$ cat src/rtl/ringcounter_pkg.sv
// Shared encodings for the ring counter family: run modes and bounce direction.
package ringcounter_pkg;

  localparam logic [1:0] MODE_LEFT   = 2'b00;
  localparam logic [1:0] MODE_RIGHT  = 2'b01;
  localparam logic [1:0] MODE_BOUNCE = 2'b10;
  localparam logic [1:0] MODE_HOLD   = 2'b11;

  typedef enum logic {
    DIR_UP   = 1'b0,
    DIR_DOWN = 1'b1
  } dir_e;

endpackage

$ cat src/rtl/ring_counter_mode_div_clk_en_div.sv
// Clock-enable prescaler: emits a one-cycle tick every DIV enabled mclk cycles.
module clk_en_div #(
  parameter int DIV = 25_000_000
) (
  input  logic mclk,
  input  logic rst,
  input  logic en,
  input  logic clr,
  output logic tick
);

  localparam int CW = (DIV > 1) ? $clog2(DIV) : 1;
  localparam logic [CW-1:0] LAST = CW'(DIV - 1);

  logic [CW-1:0] count_q, count_d;

  // With DIV=1 the count never leaves zero, so tick simply follows en.
  assign tick = en && (count_q == LAST);

  always_comb begin
    count_d = count_q;
    if (clr) begin
      count_d = '0;
    end else if (tick) begin
      count_d = '0;
    end else if (en) begin
      count_d = count_q + CW'(1);
    end
  end

  always_ff @(posedge mclk) begin
    if (!rst) begin
      count_q <= '0;
    end else begin
      count_q <= count_d;
    end
  end

endmodule

$ cat src/rtl/ring_counter_mode_div.sv
// One-hot ring counter with LEFT/RIGHT/BOUNCE/HOLD modes, load, and illegal-state recovery.
module ring_counter_mode_div
  import ringcounter_pkg::*;
#(
  parameter int WIDTH = 8,
  parameter int DIV   = 25_000_000
) (
  input  logic             mclk,
  input  logic             rst,
  input  logic             en,
  input  logic [1:0]       mode,
  input  logic             load,
  input  logic [WIDTH-1:0] load_val,
  output logic [WIDTH-1:0] cnt,
  output logic             step,
  output logic             wrap
);

  localparam logic [WIDTH-1:0] ONE = WIDTH'(1);
  localparam logic [WIDTH-1:0] MSB = ONE << (WIDTH - 1);

  logic             tick;
  logic [WIDTH-1:0] cnt_q, cnt_d;
  dir_e             dir_q, dir_d;
  logic             step_q, step_d;
  logic             wrap_q, wrap_d;
  logic             one_hot;

  clk_en_div #(.DIV(DIV)) u_div (
    .mclk (mclk),
    .rst  (rst),
    .en   (en),
    .clr  (load),
    .tick (tick)
  );

  assign one_hot = (cnt_q != '0) && ((cnt_q & (cnt_q - ONE)) == '0);

  always_comb begin
    cnt_d  = cnt_q;
    dir_d  = dir_q;
    step_d = 1'b0;
    wrap_d = 1'b0;
    if (load) begin
      cnt_d = load_val;
      dir_d = DIR_UP;
    end else if (tick) begin
      if (!one_hot) begin
        // Recovery outranks the mode action; HOLD deliberately leaves a bad value alone.
        case (mode)
          MODE_LEFT, MODE_BOUNCE: begin
            cnt_d  = ONE;
            dir_d  = DIR_UP;
            step_d = 1'b1;
          end
          MODE_RIGHT: begin
            cnt_d  = MSB;
            step_d = 1'b1;
          end
          default: ;
        endcase
      end else begin
        case (mode)
          MODE_LEFT: begin
            step_d = 1'b1;
            wrap_d = (cnt_q == MSB);
            cnt_d  = (cnt_q == MSB) ? ONE : (cnt_q << 1);
          end
          MODE_RIGHT: begin
            step_d = 1'b1;
            wrap_d = (cnt_q == ONE);
            cnt_d  = (cnt_q == ONE) ? MSB : (cnt_q >> 1);
          end
          MODE_BOUNCE: begin
            step_d = 1'b1;
            if (dir_q == DIR_UP) begin
              if (cnt_q == MSB) begin
                cnt_d  = MSB >> 1;
                dir_d  = DIR_DOWN;
                wrap_d = 1'b1;
              end else begin
                cnt_d = cnt_q << 1;
              end
            end else begin
              if (cnt_q == ONE) begin
                cnt_d  = ONE << 1;
                dir_d  = DIR_UP;
                wrap_d = 1'b1;
              end else begin
                cnt_d = cnt_q >> 1;
              end
            end
          end
          default: ;
        endcase
      end
    end
    // Outside BOUNCE the direction is pinned so re-entering BOUNCE always heads up.
    if (mode != MODE_BOUNCE) begin
      dir_d = DIR_UP;
    end
  end

  always_ff @(posedge mclk) begin
    if (!rst) begin
      cnt_q  <= ONE;
      dir_q  <= DIR_UP;
      step_q <= 1'b0;
      wrap_q <= 1'b0;
    end else begin
      cnt_q  <= cnt_d;
      dir_q  <= dir_d;
      step_q <= step_d;
      wrap_q <= wrap_d;
    end
  end

  assign cnt  = cnt_q;
  assign step = step_q;
  assign wrap = wrap_q;

endmodule

$ cat config.mk
export PLATFORM = ihp-sg13g2
export DESIGN_NAME = ring_counter_mode_div
export DESIGN_NICKNAME = d
export VERILOG_FILES = /design/src/rtl/ringcounter_pkg.sv /design/src/rtl/ring_counter_mode_div_clk_en_div.sv /design/src/rtl/ring_counter_mode_div.sv
export SDC_FILE = /design/constraint.sdc
export NUM_CORES = 1
export LEC_CHECK = 0
export BUFFER_PORTS_ARGS = -buffer_cell sg13g2_buf_2
export CAP_MARGIN = 20
export CORE_UTILIZATION = 55
export CTS_BUF_LIST = sg13g2_buf_8
export CTS_CLUSTER_DIAMETER = 50
export DETAILED_ROUTE_END_ITERATION = 7
export PLACE_DENSITY_LB_ADDON = 0.3
export REMOVE_ABC_BUFFERS = 1
export SYNTH_ARGS = -nofsm -noshare
export SYNTH_HDL_FRONTEND = slang
export SYNTH_HIERARCHICAL = 1
export SYNTH_SLANG_ARGS = --single-unit
$ cat constraint.sdc
create_clock -name mclk -period 4 [get_ports mclk]
set_input_delay 0.8 -clock mclk [delete_from_list [all_inputs] [get_ports mclk]]
set_output_delay 0.8 -clock mclk [all_outputs]
set_load 0.03 [all_outputs]
Word-level counts from Yosys, hierarchy flattened
Cells that the tools add are included.
{"block": "word_totals", "register_bits": 36, "mem_count": 0, "input_bits": 14, "elab_cells": 55, "mem_bits_rw": 0, "latchBits": 0, "out_inout_bits": 10, "mem_bits_ro": 0}
{"block": "classes", "mux": 20, "addsub": 2, "div_mod_pow": 0, "shifts": 0, "multipliers": 0, "eq_ne": 8, "order_cmp": 0, "reduce_logical": 16, "n_bitwise": 4}
{"op": "8-bit two-way mux", "n": 7}
{"op": "25-bit by 1-bit adder with 25-bit output (second input constant)", "n": 1}
{"op": "25-bit == test (second input constant)", "n": 1}
{"op": "8-bit case mux with 3 select lines", "n": 1}
{"op": "8-bit case mux with 2 select lines", "n": 1}
{"op": "3-bit OR reduction", "n": 4}
{"op": "1-bit two-way mux", "n": 9}
{"op": "8-bit AND", "n": 1}
{"op": "8-bit by 1-bit == test with 1-bit output (second input constant)", "n": 1}
{"op": "8-bit == test (second input constant)", "n": 1}
{"op": "8-bit logical NOT", "n": 1}
{"op": "8-bit nonzero test", "n": 1}
{"op": "8-bit by 1-bit subtractor with 8-bit output (second input constant)", "n": 1}
{"op": "7-bit two-way mux", "n": 1}
{"op": "3-bit AND reduction", "n": 2}
{"op": "5-bit by 2-bit inequality test with 1-bit output (second input constant)", "n": 1}
{"op": "2-bit nonzero test", "n": 2}
{"op": "4-bit nonzero test", "n": 1}
{"op": "4-bit OR reduction", "n": 1}
{"op": "1-bit inverter", "n": 3}
{"op": "1-bit case mux with 3 select lines", "n": 1}
{"op": "2-bit by 1-bit == test with 1-bit output (second input constant)", "n": 1}
{"op": "2-bit == test (second input constant)", "n": 1}
{"op": "1-bit logical AND", "n": 2}
{"op": "other kinds (4)", "n": 4}

Depth between registers and ports, before layout
Gate-level depths: netlist (run 1).
{"block": "depth", "depth_word": 7, "ltp_mapped": 9, "mapped_depth_nobuf": 8}

Cells and area by module
The synthesis (run 1) kept the hierarchy.
{"module": "clk_en_div", "seq_area_each_um2": 1224.7, "area_per_inst_um2": 2464.0, "n_inst": 1, "cells_per_inst": 148}
{"module": "ring_counter_mode_div", "seq_area_each_um2": 538.9, "area_per_inst_um2": 1741.4, "n_inst": 1, "cells_per_inst": 122}

Worst setup path after synthesis (run 1)
Ideal clock, no wire load.
{"block": "synth_path", "path_type": "input-to-reg", "start": "input en", "end": "register cnt_q[1] (netlist: cnt[1])", "path_slack_ns": 1.899, "arrival_ns": 1.963, "path_stages": 9, "required_time_ns": 3.862, "setup_ns": 0.138, "path_buffers": 2, "path_cell_list": "nand4_1 -> or3_1 -> buf_1 -> nor2_1 -> nor2b_1 -> and4_1 -> buf_8 -> nand2_2 -> a221oi_1"}
{"block": "synth_between", "elab_chain_cells": 3}
{"element": "start, declared", "line_no": "ring_counter_mode_div.sv:10", "rtl": "input logic en,"}
{"element": "1-bit logical AND", "line_no": "ring_counter_mode_div_clk_en_div.sv:18", "rtl": "assign tick = en && (count_q == LAST);"}
{"element": "named net tick", "line_no": "ring_counter_mode_div.sv:22", "rtl": "logic tick;"}
{"element": "2-bit nonzero test (no source line)"}
{"element": "3-bit AND reduction (no source line)"}
{"element": "end signal, assigned", "line_no": "ring_counter_mode_div.sv:111", "rtl": "cnt_q <= cnt_d;"}
{"element": "end, declared", "line_no": "ring_counter_mode_div.sv:23", "rtl": "logic [WIDTH-1:0] cnt_q, cnt_d;"}
The timed path passes the listed nets, and every way through them passes these cells.
A chain may end at the register's enable or synchronous reset.

Worst setup path after layout (run 1)
{"block": "layout_path", "start": "input en", "end": "register wrap_q (netlist: wrap)"}
{"block": "layout_between", "elab_chain_cells": 3}
{"element": "1-bit logical AND", "line_no": "ring_counter_mode_div_clk_en_div.sv:18"}
{"element": "named net tick", "line_no": "ring_counter_mode_div.sv:22"}
{"element": "1-bit inverter (no source line)"}
{"element": "4-bit OR reduction (no source line)"}
{"element": "end signal, assigned", "line_no": "ring_counter_mode_div.sv:114", "rtl": "wrap_q <= wrap_d;"}
{"element": "end, declared", "line_no": "ring_counter_mode_div.sv:26", "rtl": "logic wrap_q, wrap_d;"}
The timed path passes the listed nets, and every way through them passes these cells.

==> impl_metrics.ini, run 1 <==
[critical_path]
r2r_end = wrap$_SDFF_PP0_
worstPathRequired_ns = 4.02
rrSetupSlack_ns = 1.96
r2r_cells = 8
cp-end-kind = flop
r2r-start = u_div/count_q[12]$_SDFFE_PP0P_
worstPathArrival_ns = 2.31
worstSetupStartpointType = input port
worstSetupPathType = input port to flop
worstPathMaxFanout = 8
slowest_stage = and4_1
crit_path_max_incr_delay_ns = 0.30
cp_cell_sequence = buf_2 > nand4_1 > or3_1 > nor2_1 > nor2b_1 > and4_1 > nand2_2 > nor3_1

[cells_and_area]
drive_gt1_share_pct = 11.2
syn2layout_area_growth_pct = 13.2
fillers = 389
multi_input_area_um2 = 2160
diodes = 0
nNetsFinal = 350
fin_util_pct = 65.9
seq_area_um2 = 1760
stdcell_area_um2 = 4760

[hold_path]
whs_path_depth = 2
whs_endpoint = u_div/count_q[21]$_SDFFE_PP0P_
min_from = u_div/count_q[21]$_SDFFE_PP0P_
hold_path_class = flop to flop

[clocking]
cts_num_sinks = 36
postCtsHoldBufs = 0
clkTransAtPathRegs_ns = 0.03
cts-root-buf = buf_8
cts_tree = done
clk_path_buf_depth = 2
cts_buffers = 9
clk-insertion-delay-late_ns = 0.17
cts_setup_buffers = 0
post_cts_resized = 0
htree_levels = 3

[routing]
wirelength_um = 7160
vias = 2076
ant_nets = 0
drcViolationCount = 0
vias_per_cell = 6.14
drt_iter0_markers = 173
firstDrtPassIters = 4
routedWlPerCell_um = 21.2

[timing]
final.setup.tns_ns = 0
fmax_mhz = 437
report.final.slew_viol_count = 0
tightest_slew_ns = 0.385
finalSetupViolCount = 0
hold_ws_ns = 0.329
finalClockSkew_ns = 0.00209
slew_headroom_pct = 84.7
fin_crit_sh_pct = 57.2
fin_crit_ns = 2.29
hold_violations = 0
drv_fanout = 0
rsz0062_at_grt = false

[yosys]
ys_ff_latch = 36
synth_cell_types = 34
synth_area_um2 = 4210
synth_common_cells = dfrbpq_1 (36), nor2_1 (31), nand3_1 (22)
yosys_warnings = 4
syn_area_per_cell_um2 = 15.6
synth_ff_type = dfrbpq_1
syn_inst = 270
synth_top_area_cell = dfrbpq_1
ys_seq_area_share_pct = 41.9
synth.most_common_cell = dfrbpq_1
synth_top_area_share_pct = 41.9
synthTopCellsByArea = dfrbpq_1 (42%), nor2_1 (5.4%), nand3_1 (4.7%)

[floorplan]
die_area_um2 = 15000
die-height_um = 122
ios = 24
rows = 22
die_w_um = 122
nWellTaps = 0
start_util_pct = 58.2
core_area_um2 = 7220

[placed_design]
gp_congestion = 0.487
dp_hpwl_um = 5450
place_area_um2 = 4530
place.port_buffers = 23

[global_route]
grt_max_degree = 9
grt_pass1_vias = 2138
grt_pass1_wl_um = 12100
grt_usage_pct = 6.91
grt_antenna_before_repair = 0
grt-ovfl-total = 0

[pwr]
p_per_area_nw_per_um2 = 174
max-vdd-ir-drop_v = 0.00153
p_leak_nw = 172

[flow_run]
max_cap_viol_count = 0

[status]
status = finished, final reports clean
[logic make-up after synthesis]
family	after synthesis	share of synthesized area, %
and+or+nand+nor	133	30.5
AOI/OAI and AO/OA	52	12.5
xor gates and xnor gates	19	6.56
DFF	36	41.9
other	2	0.345
buffers and inverters	24	6.47
muxes	4	1.73
[registers in the layout (all words and copies together), names as in the netlist]
register       cells
dir_q              1
cnt                8
step               1
u_div/count_q     25
wrap               1
[critical path, delay by kind of cell]
family / cells / cell delay (ns)
buffers and inverters: 1 / 0.08
AND/OR/NAND/NOR: 7 / 1.43
[placed cells by master, fill, tap and decap left out, types with 5 or more instances in the layout]
master    synthesis  final
buf_8             6      9
tiehi             2     36
and2_1            5      5
o21ai_1          13     13
nor4_1            7      7
a21oi_1          20     20
nand2_1          11     11
nand4_1          12     12
xnor2_1           8      8
buf_1             3     10
buf_2             0     23
nand3_1          22     22
nor3_1            6      6
nor2_1           31     31
nand2b_1          5      5
inv_1            12     16
a22oi_1          12     12
dfrbpq_1         36     36
xor2_1           11     11
nor2b_1          10     10
[metal layers]
layer	global-route usage (%)	wire [um]
Metal3	11.1	3210
Metal5	0	1
Metal2	17.4	3740
Metal4	0	200
[worst max path at each step]
stage          from                  end  slack (ns)
2_1_floorplan    en  cnt[1]$_SDFFE_PN0P_        1.92
3_3_place_gp     en  cnt[1]$_SDFFE_PN0P_        1.64
3_5_place_dp     en      wrap$_SDFF_PP0_        1.58
4_1_cts          en      wrap$_SDFF_PP0_        1.76
5_1_grt          en      wrap$_SDFF_PP0_        1.55
6_report         en      wrap$_SDFF_PP0_        1.71
[report_power, final]
group / switching (mW) / internal, mW
clock: 0.0964 / 0.168
sequential: 0.00548 / 0.494
combinational: 0.0428 / 0.0230
[stage by stage]
step / worst slack [ns] / instances / total power [mW]
global route: 1.55 / 338 / 0.859
CTS: 1.76 / 338 / 0.836
global placement: 1.64 / 325 / 0.567
floorplan: 1.92 / 292 / 0.543
detailed placement: 1.58 / 325 / 0.568
finish: 1.71 / 338 / 0.830
[area by class of cell]
cell class	count	area share [%]
sequential	36	37.0
timing repair buffer	33	5.91
multi-input combinational	208	45.3
clock buffer	9	4.46
inverter	12	1.37
tie	36	5.49
clock inverter	4	0.457
No activity file was read; power rests on OpenSTA's default activity.
==> inputs of run 2 (changes only) <==
--- a/config.mk
+++ b/config.mk
@@ -5,6 +5,7 @@
 export SDC_FILE = /design/constraint.sdc
 export NUM_CORES = 1
 export LEC_CHECK = 0
+export ABC_AREA = 1
 export BUFFER_PORTS_ARGS = -buffer_cell sg13g2_buf_2
 export CAP_MARGIN = 20
 export CORE_UTILIZATION = 55
==> constraint.sdc (replaced) <==
create_clock -name mclk -period 2.06 [get_ports mclk]
set_input_delay 0.412 -clock mclk [delete_from_list [all_inputs] [get_ports mclk]]
set_output_delay 0.412 -clock mclk [all_outputs]
set_load 0.03 [all_outputs]
==> run 2 against run 1 <==
- critical path depth grew 3
- cell count up 11%
- clock power rose by 96%
- register-to-register slack got worse by 1.6 ns
- first-iteration DRC count fell by 39%
- worst hold slack worse by 0.048 ns
- largest power group unchanged
- highest routed layer is now Metal4
==> impl_metrics.ini, run 2 <==
[status]
status = finished, final reports clean

[routing]
drcViolationCount = 0
vias_per_cell = 5.51
firstDrtPassIters = 4
routedWlPerCell_um = 18.3
ant_nets = 0
vias = 2062
drt_iter0_markers = 106
wirelength_um = 6840

[flow_run]
max_cap_viol_count = 0

[timing]
hold_violations = 0
rsz0062_at_grt = false
fin_crit_ns = 1.70
final.setup.tns_ns = 0
finalClockSkew_ns = 0.00384
tightest_slew_ns = 0.338
fmax_mhz = 588
report.final.slew_viol_count = 0
drv_fanout = 0
fin_crit_sh_pct = 82.6
slew_headroom_pct = 86.5
timing.final.ws_setup_ns = 0.359
finalSetupViolCount = 0

[hold_path]
hold_path_class = flop to flop
whs_path_depth = 2
min_from = u_div/count_q[16]$_SDFFE_PP0P_
whs_endpoint = u_div/count_q[16]$_SDFFE_PP0P_

[cells_and_area]
diodes = 0
final_common_cell = nand2_1
syn2layout_area_growth_pct = 17.5
stdcell_area_um2 = 4700
nNetsFinal = 386
largest_reg_flops = 25
drive_gt1_share_pct = 15.8
final-instance-count-excl-fill = 374
regMostFlops = u_div/count_q
final_cell_mix = nand2_1 (55), inv_1 (39), nor2_1 (36), dfrbpq_1 (36), tiehi (36)

[clocking]
cts_buffers = 9
clkTransAtPathRegs_ns = 0.03
htree_levels = 3
clk-insertion-delay-late_ns = 0.17
postCtsHoldBufs = 0
cts_num_sinks = 36
post_cts_resized = 0
clk_path_buf_depth = 2
cts_tree = done
cts-root-buf = buf_8
cts_setup_buffers = 0

[pwr]
p_sw_mw = 0.289
clkPwrFrac_pct = 32.1
p_leak_nw = 164
p_seq_share_pct = 60.1
p_per_area_nw_per_um2 = 343
finalPower_mw = 1.61
switching_share_pct = 17.9
comb_power_share_pct = 7.8
internal_power_mw = 1.33
max-vdd-ir-drop_v = 0.00219

[critical_path]
r2r-start = u_div/count_q[4]$_SDFFE_PP0P_
crit_top_cell = a21oi_1
worstPathRequired_ns = 2.10
cp-end-kind = flop
crit_path_max_incr_delay_ns = 0.22
worstPathMaxFanout = 8
r2r_end = cnt[4]$_SDFFE_PN0P_
r2r_cells = 11
worstSetupPathType = flop to flop
cp_cell_sequence = nand3_1 > nor2_1 > nand2b_1 > nor4_1 > inv_1 > a21oi_1 > nor2_1 > buf_1 > a21oi_1 > nand2_1 > a21oi_1
worstPathArrival_ns = 1.74
rrSetupSlack_ns = 0.36
worstSetupStartpointType = flop
slowest_stage = nor4_1

[global_route]
grt_pass1_vias = 1973
grt_pass1_wl_um = 11200
grt_usage_pct = 6.90
grt_antenna_before_repair = 0
grt-ovfl-total = 0
grt_max_degree = 9

[yosys]
syn_area_per_cell_um2 = 13.3
synthTopCellsByArea = dfrbpq_1 (44%), nand2_1 (10%), nor2_1 (6.5%)
synth.most_common_cell = nand2_1
synth_common_cells = nand2_1 (55), dfrbpq_1 (36), nor2_1 (36)
synth_ff_type = dfrbpq_1
synth_top_area_cell = dfrbpq_1
yosys_warnings = 4
ys_seq_area_share_pct = 44.1
synth_top_area_share_pct = 44.1
synth_cell_types = 30
ys_ff_latch = 36
syn_inst = 301
synth_area_um2 = 4000

[placed_design]
place_area_um2 = 4470
gp_congestion = 0.462
dp_slack_ns = 0.255
dp.cells = 361
dp_hpwl_um = 5430
place.port_buffers = 23

[floorplan]
die_w_um = 120
die-height_um = 120
nWellTaps = 0
rows = 22
start_util_pct = 56.7
core_area_um2 = 7070
die_area_um2 = 14500
ios = 24
## run 2: changes by cell type after synthesis, moves of 6 or more
| cell | previous run | this run |
|---|---|---|
| buf_8 | 6 | 0 |
| inv_1 | 12 | 35 |
| nand2_1 | 11 | 55 |
| nor2_2 | 0 | 9 |
| nor3_1 | 6 | 19 |
| xnor2_1 | 8 | 1 |
| xor2_1 | 11 | 0 |
## run 2: routing by layer
| layer | global-route usage, % | vias up | part of all wire (%) | routed length, um |
|---|---|---|---|---|
| Metal4 | 0 | 0 | 2.7 | 182 |
| Metal1 | - | 1131 | - | - |
| Metal5 | 0 | - | 0 | 0 |
| Metal2 | 17.6 | 887 | 54 | 3710 |
| Metal3 | 10.8 | 44 | 43 | 2950 |
## run 2: worst max-delay path by stage
stage,slack (ns),start,to,cells past startpoint
6_report,0.36,u_div/count_q[4]$_SDFFE_PP0P_,cnt[4]$_SDFFE_PN0P_,11
5_1_grt,0.14,u_div/count_q[4]$_SDFFE_PP0P_,cnt[6]$_SDFFE_PN0P_,10
4_1_cts,0.38,u_div/count_q[4]$_SDFFE_PP0P_,cnt[4]$_SDFFE_PN0P_,11
3_5_place_dp,0.26,en,cnt[4]$_SDFFE_PN0P_,11
3_3_place_gp,0.34,en,cnt[4]$_SDFFE_PN0P_,11
2_1_floorplan,0.51,en,cnt[6]$_SDFFE_PN0P_,11
## run 2: cell type report
cell class              instances  area, um^2
tie cells                      36         261
fillers                       379        2360
clock inverters                 4        21.8
inverters                      42         249
flip-flops and latches         36        1760
clock buffers                   9         212
multi-input cells             217        1940
repair buffers                 30         259
## run 2: worst max-delay path, delay by kind of cell (launching register included)
family	cells	cell delay [ns]
simple gates	6	0.80
compound gates	3	0.32
buf+inv	2	0.26
flops	1	0.19
## run 2: metrics by stage
stage,utilization [%],hold slack [ns]
global route,66.6,0.298
detailed placement,63.3,0.277
global placement,63.3,0.272
finish,66.6,0.281
CTS,66.6,0.284
floorplan,-,0.262
## run 2: kinds of logic after synthesis
| family | Yosys count | share of synthesized area [%] |
|---|---|---|
| AND/OR/NAND/NOR | 176 | 38.3 |
| buffers and inverters | 46 | 7.21 |
| other | 2 | 0.363 |
| flip-flops | 36 | 44.1 |
| AO/OA/AOI/OAI | 40 | 9.74 |
| XOR/XNOR | 1 | 0.363 |
## run 2: power groups by stage
stage / Clock, mW / Sequential (mW) / Combinational [mW]
after floorplan: 0 / 0.983 / 0.0760
after global placement: 0 / 0.978 / 0.121
after detailed placement: 0 / 0.978 / 0.124
after CTS: 0.532 / 0.970 / 0.125
after global routing: 0.559 / 0.971 / 0.141
final: 0.518 / 0.970 / 0.127
==> inputs of run 3 (changes only) <==
==> constraint.sdc (replaced) <==
create_clock -name mclk -period 1.5 [get_ports mclk]
set_input_delay 0.3 -clock mclk [delete_from_list [all_inputs] [get_ports mclk]]
set_output_delay 0.3 -clock mclk [all_outputs]
set_load 0.03 [all_outputs]
==> run 3 against run 2 <==
- die area unchanged
- core utilization increased by 2.0 points
- maximum frequency increased by 21%
- combinational power increased by 41%
- critical path depth decreased by 1
- register-to-register slack got worse by 0.26 ns
- setup slack got worse by 0.26 ns
- count of clock-buffer cells in the layout unchanged
- sequential share of layout area decreased by 1.1 points
- clock skew decreased by 0.0013 ns
- global-route usage increased by 0.24 points
- final area increased by 3.0%
- largest cell class unchanged
==> impl_metrics.ini, run 3 (same netlist as run 2, synthesis figures left out) <==
[cells_and_area]
final_cell_mix = nand2_1 (54), inv_1 (38), tiehi (36)
diodes = 0
largest_reg_flops = 25
regMostFlops = u_div/count_q
syn2layout_area_growth_pct = 21.1
nNetsFinal = 398
fin_util_pct = 68.6
fillers = 375
seq_area_um2 = 1770
drive_gt1_share_pct = 17.6
multi_input_area_um2 = 1970
final_common_cell = nand2_1

[routing]
vias = 2110
routedWlPerCell_um = 18.4
drt-metal2-wl_um = 3920
firstDrtPassIters = 4
drt_iter0_markers = 101
dr_wl_metal4_um = 242
wl_metal3_um = 2940
drcViolationCount = 0
wirelength_um = 7100
ant_nets = 0
vias_per_cell = 5.47

[timing]
report.final.slew_viol_count = 0
fmax_mhz = 714
fin_crit_ns = 1.40
drv_fanout = 0
hold_violations = 0
fin_crit_sh_pct = 93.4
hold_ws_ns = 0.289
tightest_slew_ns = 0.266
slew_headroom_pct = 89.4
finalSetupViolCount = 0
finalClockSkew_ns = 0.00251

[floorplan]
die_area_um2 = 14500
start_util_pct = 56.7
ios = 24
die-height_um = 120
die_w_um = 120
rows = 22
nWellTaps = 0
core_area_um2 = 7070

[pwr]
max-vdd-ir-drop_v = 0.00447
p_per_area_nw_per_um2 = 458
finalPower_mw = 2.22
p_leak_nw = 159

[global_route]
grt_pass1_vias = 2118
grt_max_degree = 9
grt_pass1_wl_um = 11800
grt_usage_pct = 7.14
grt-ovfl-total = 0
grt_antenna_before_repair = 0

[clocking]
cts-root-buf = buf_8
cts_num_sinks = 36
clk_path_buf_depth = 2
clk-insertion-delay-late_ns = 0.17
postCtsHoldBufs = 0
clkTransAtPathRegs_ns = 0.03
cts_tree = done
htree_levels = 3
cts_buffers = 9

[critical_path]
crit_buf_inv = 3
cp_cell_sequence = nor4_2 > nand4_1 > nor4_2 > inv_1 > a21oi_2 > nor2_2 > buf_2 > buf_1 > a22oi_1 > a21oi_1
worstPathMaxFanout = 8
crit_path_max_incr_delay_ns = 0.21
worstSetupStartpoint = u_div/count_q[6]$_SDFFE_PP0P_
worstPathArrival_ns = 1.45
worstSetupPathType = flop to flop
cp_top_family = simple AND/OR/NAND/NOR gates
crit_top_cell = nor4_2
r2r-start = u_div/count_q[6]$_SDFFE_PP0P_
worstPathRequired_ns = 1.54
slowest_stage = dfrbpq_2
cp-end-kind = flop
worstSetupStartpointType = flop

[flow_run]
max_cap_viol_count = 0

[hold_path]
hold_path_class = flop to flop
min_from = u_div/count_q[13]$_SDFFE_PP0P_

[status]
status = finished, final reports clean

[placed_design]
dp_hpwl_um = 5530
gp_congestion = 0.436
place.port_buffers = 23
-- run 3: repair_timing --
action	in CTS	in global routing
gates resized for setup	0	7
setup buffers	0	3
setup endpoints to repair	0	11
endpoints found under the hold margin	0	0
-- run 3: worst min-delay path, stage by stage, from the launching register on --
cell      delay (ns)
dfrbpq_1        0.17
inv_1           0.03
a21oi_1         0.05
-- run 3: final timing paths --
kind / slack, ns / to / depth (start not counted)
worst max-delay path: 0.1 / cnt[3]$_SDFFE_PN0P_ / 10
worst max register to register: 0.1 / cnt[3]$_SDFFE_PN0P_ / 10
worst min register to register: 0.29 / u_div/count_q[13]$_SDFFE_PP0P_ / 2
worst min-delay path: 0.29 / u_div/count_q[13]$_SDFFE_PP0P_ / 2
-- run 3: area by class of cell --
type                       count  share of cell area [%]
clock inverter                 4                   0.449
sequential                    36                    36.4
timing repair buffer          42                    7.53
multi-input combinational    217                    40.7
clock buffer                   9                    4.38
inverter                      42                    5.17
tie                           36                    5.39
-- run 3: routing by layer --
| layer | track usage, % | share of wire, % | up-vias |
|---|---|---|---|
| Metal5 | 0 | 0 | - |
| Metal3 | 10.8 | 41 | 53 |
| Metal1 | - | - | 1154 |
| Metal2 | 18.5 | 55 | 903 |
| Metal4 | 0.165 | 3.4 | 0 |
-- run 3: where the power goes --
group / total, mW / internal [mW] / switching [mW]
clock: 0.710 / 0.448 / 0.262
combinational: 0.179 / 0.0611 / 0.117
sequential: 1.33 / 1.32 / 0.0169
total: 2.22 / 1.82 / 0.396
-- run 3: stage by stage --
| stage | area, um^2 | std cells | worst slack [ns] | TNS [ns] |
|---|---|---|---|---|
| 2_1_floorplan | 4210 | 331 | 0.0658 | 0 |
| 5_1_grt | 4850 | 386 | -0.0216 | -0.0493 |
| 6_report | 4850 | 386 | 0.0987 | 0 |
| 3_5_place_dp | 4550 | 370 | 0.0296 | 0 |
| 3_3_place_gp | 4550 | 370 | 0.0536 | 0 |
| 4_1_cts | 4790 | 383 | 0.0800 | 0 |
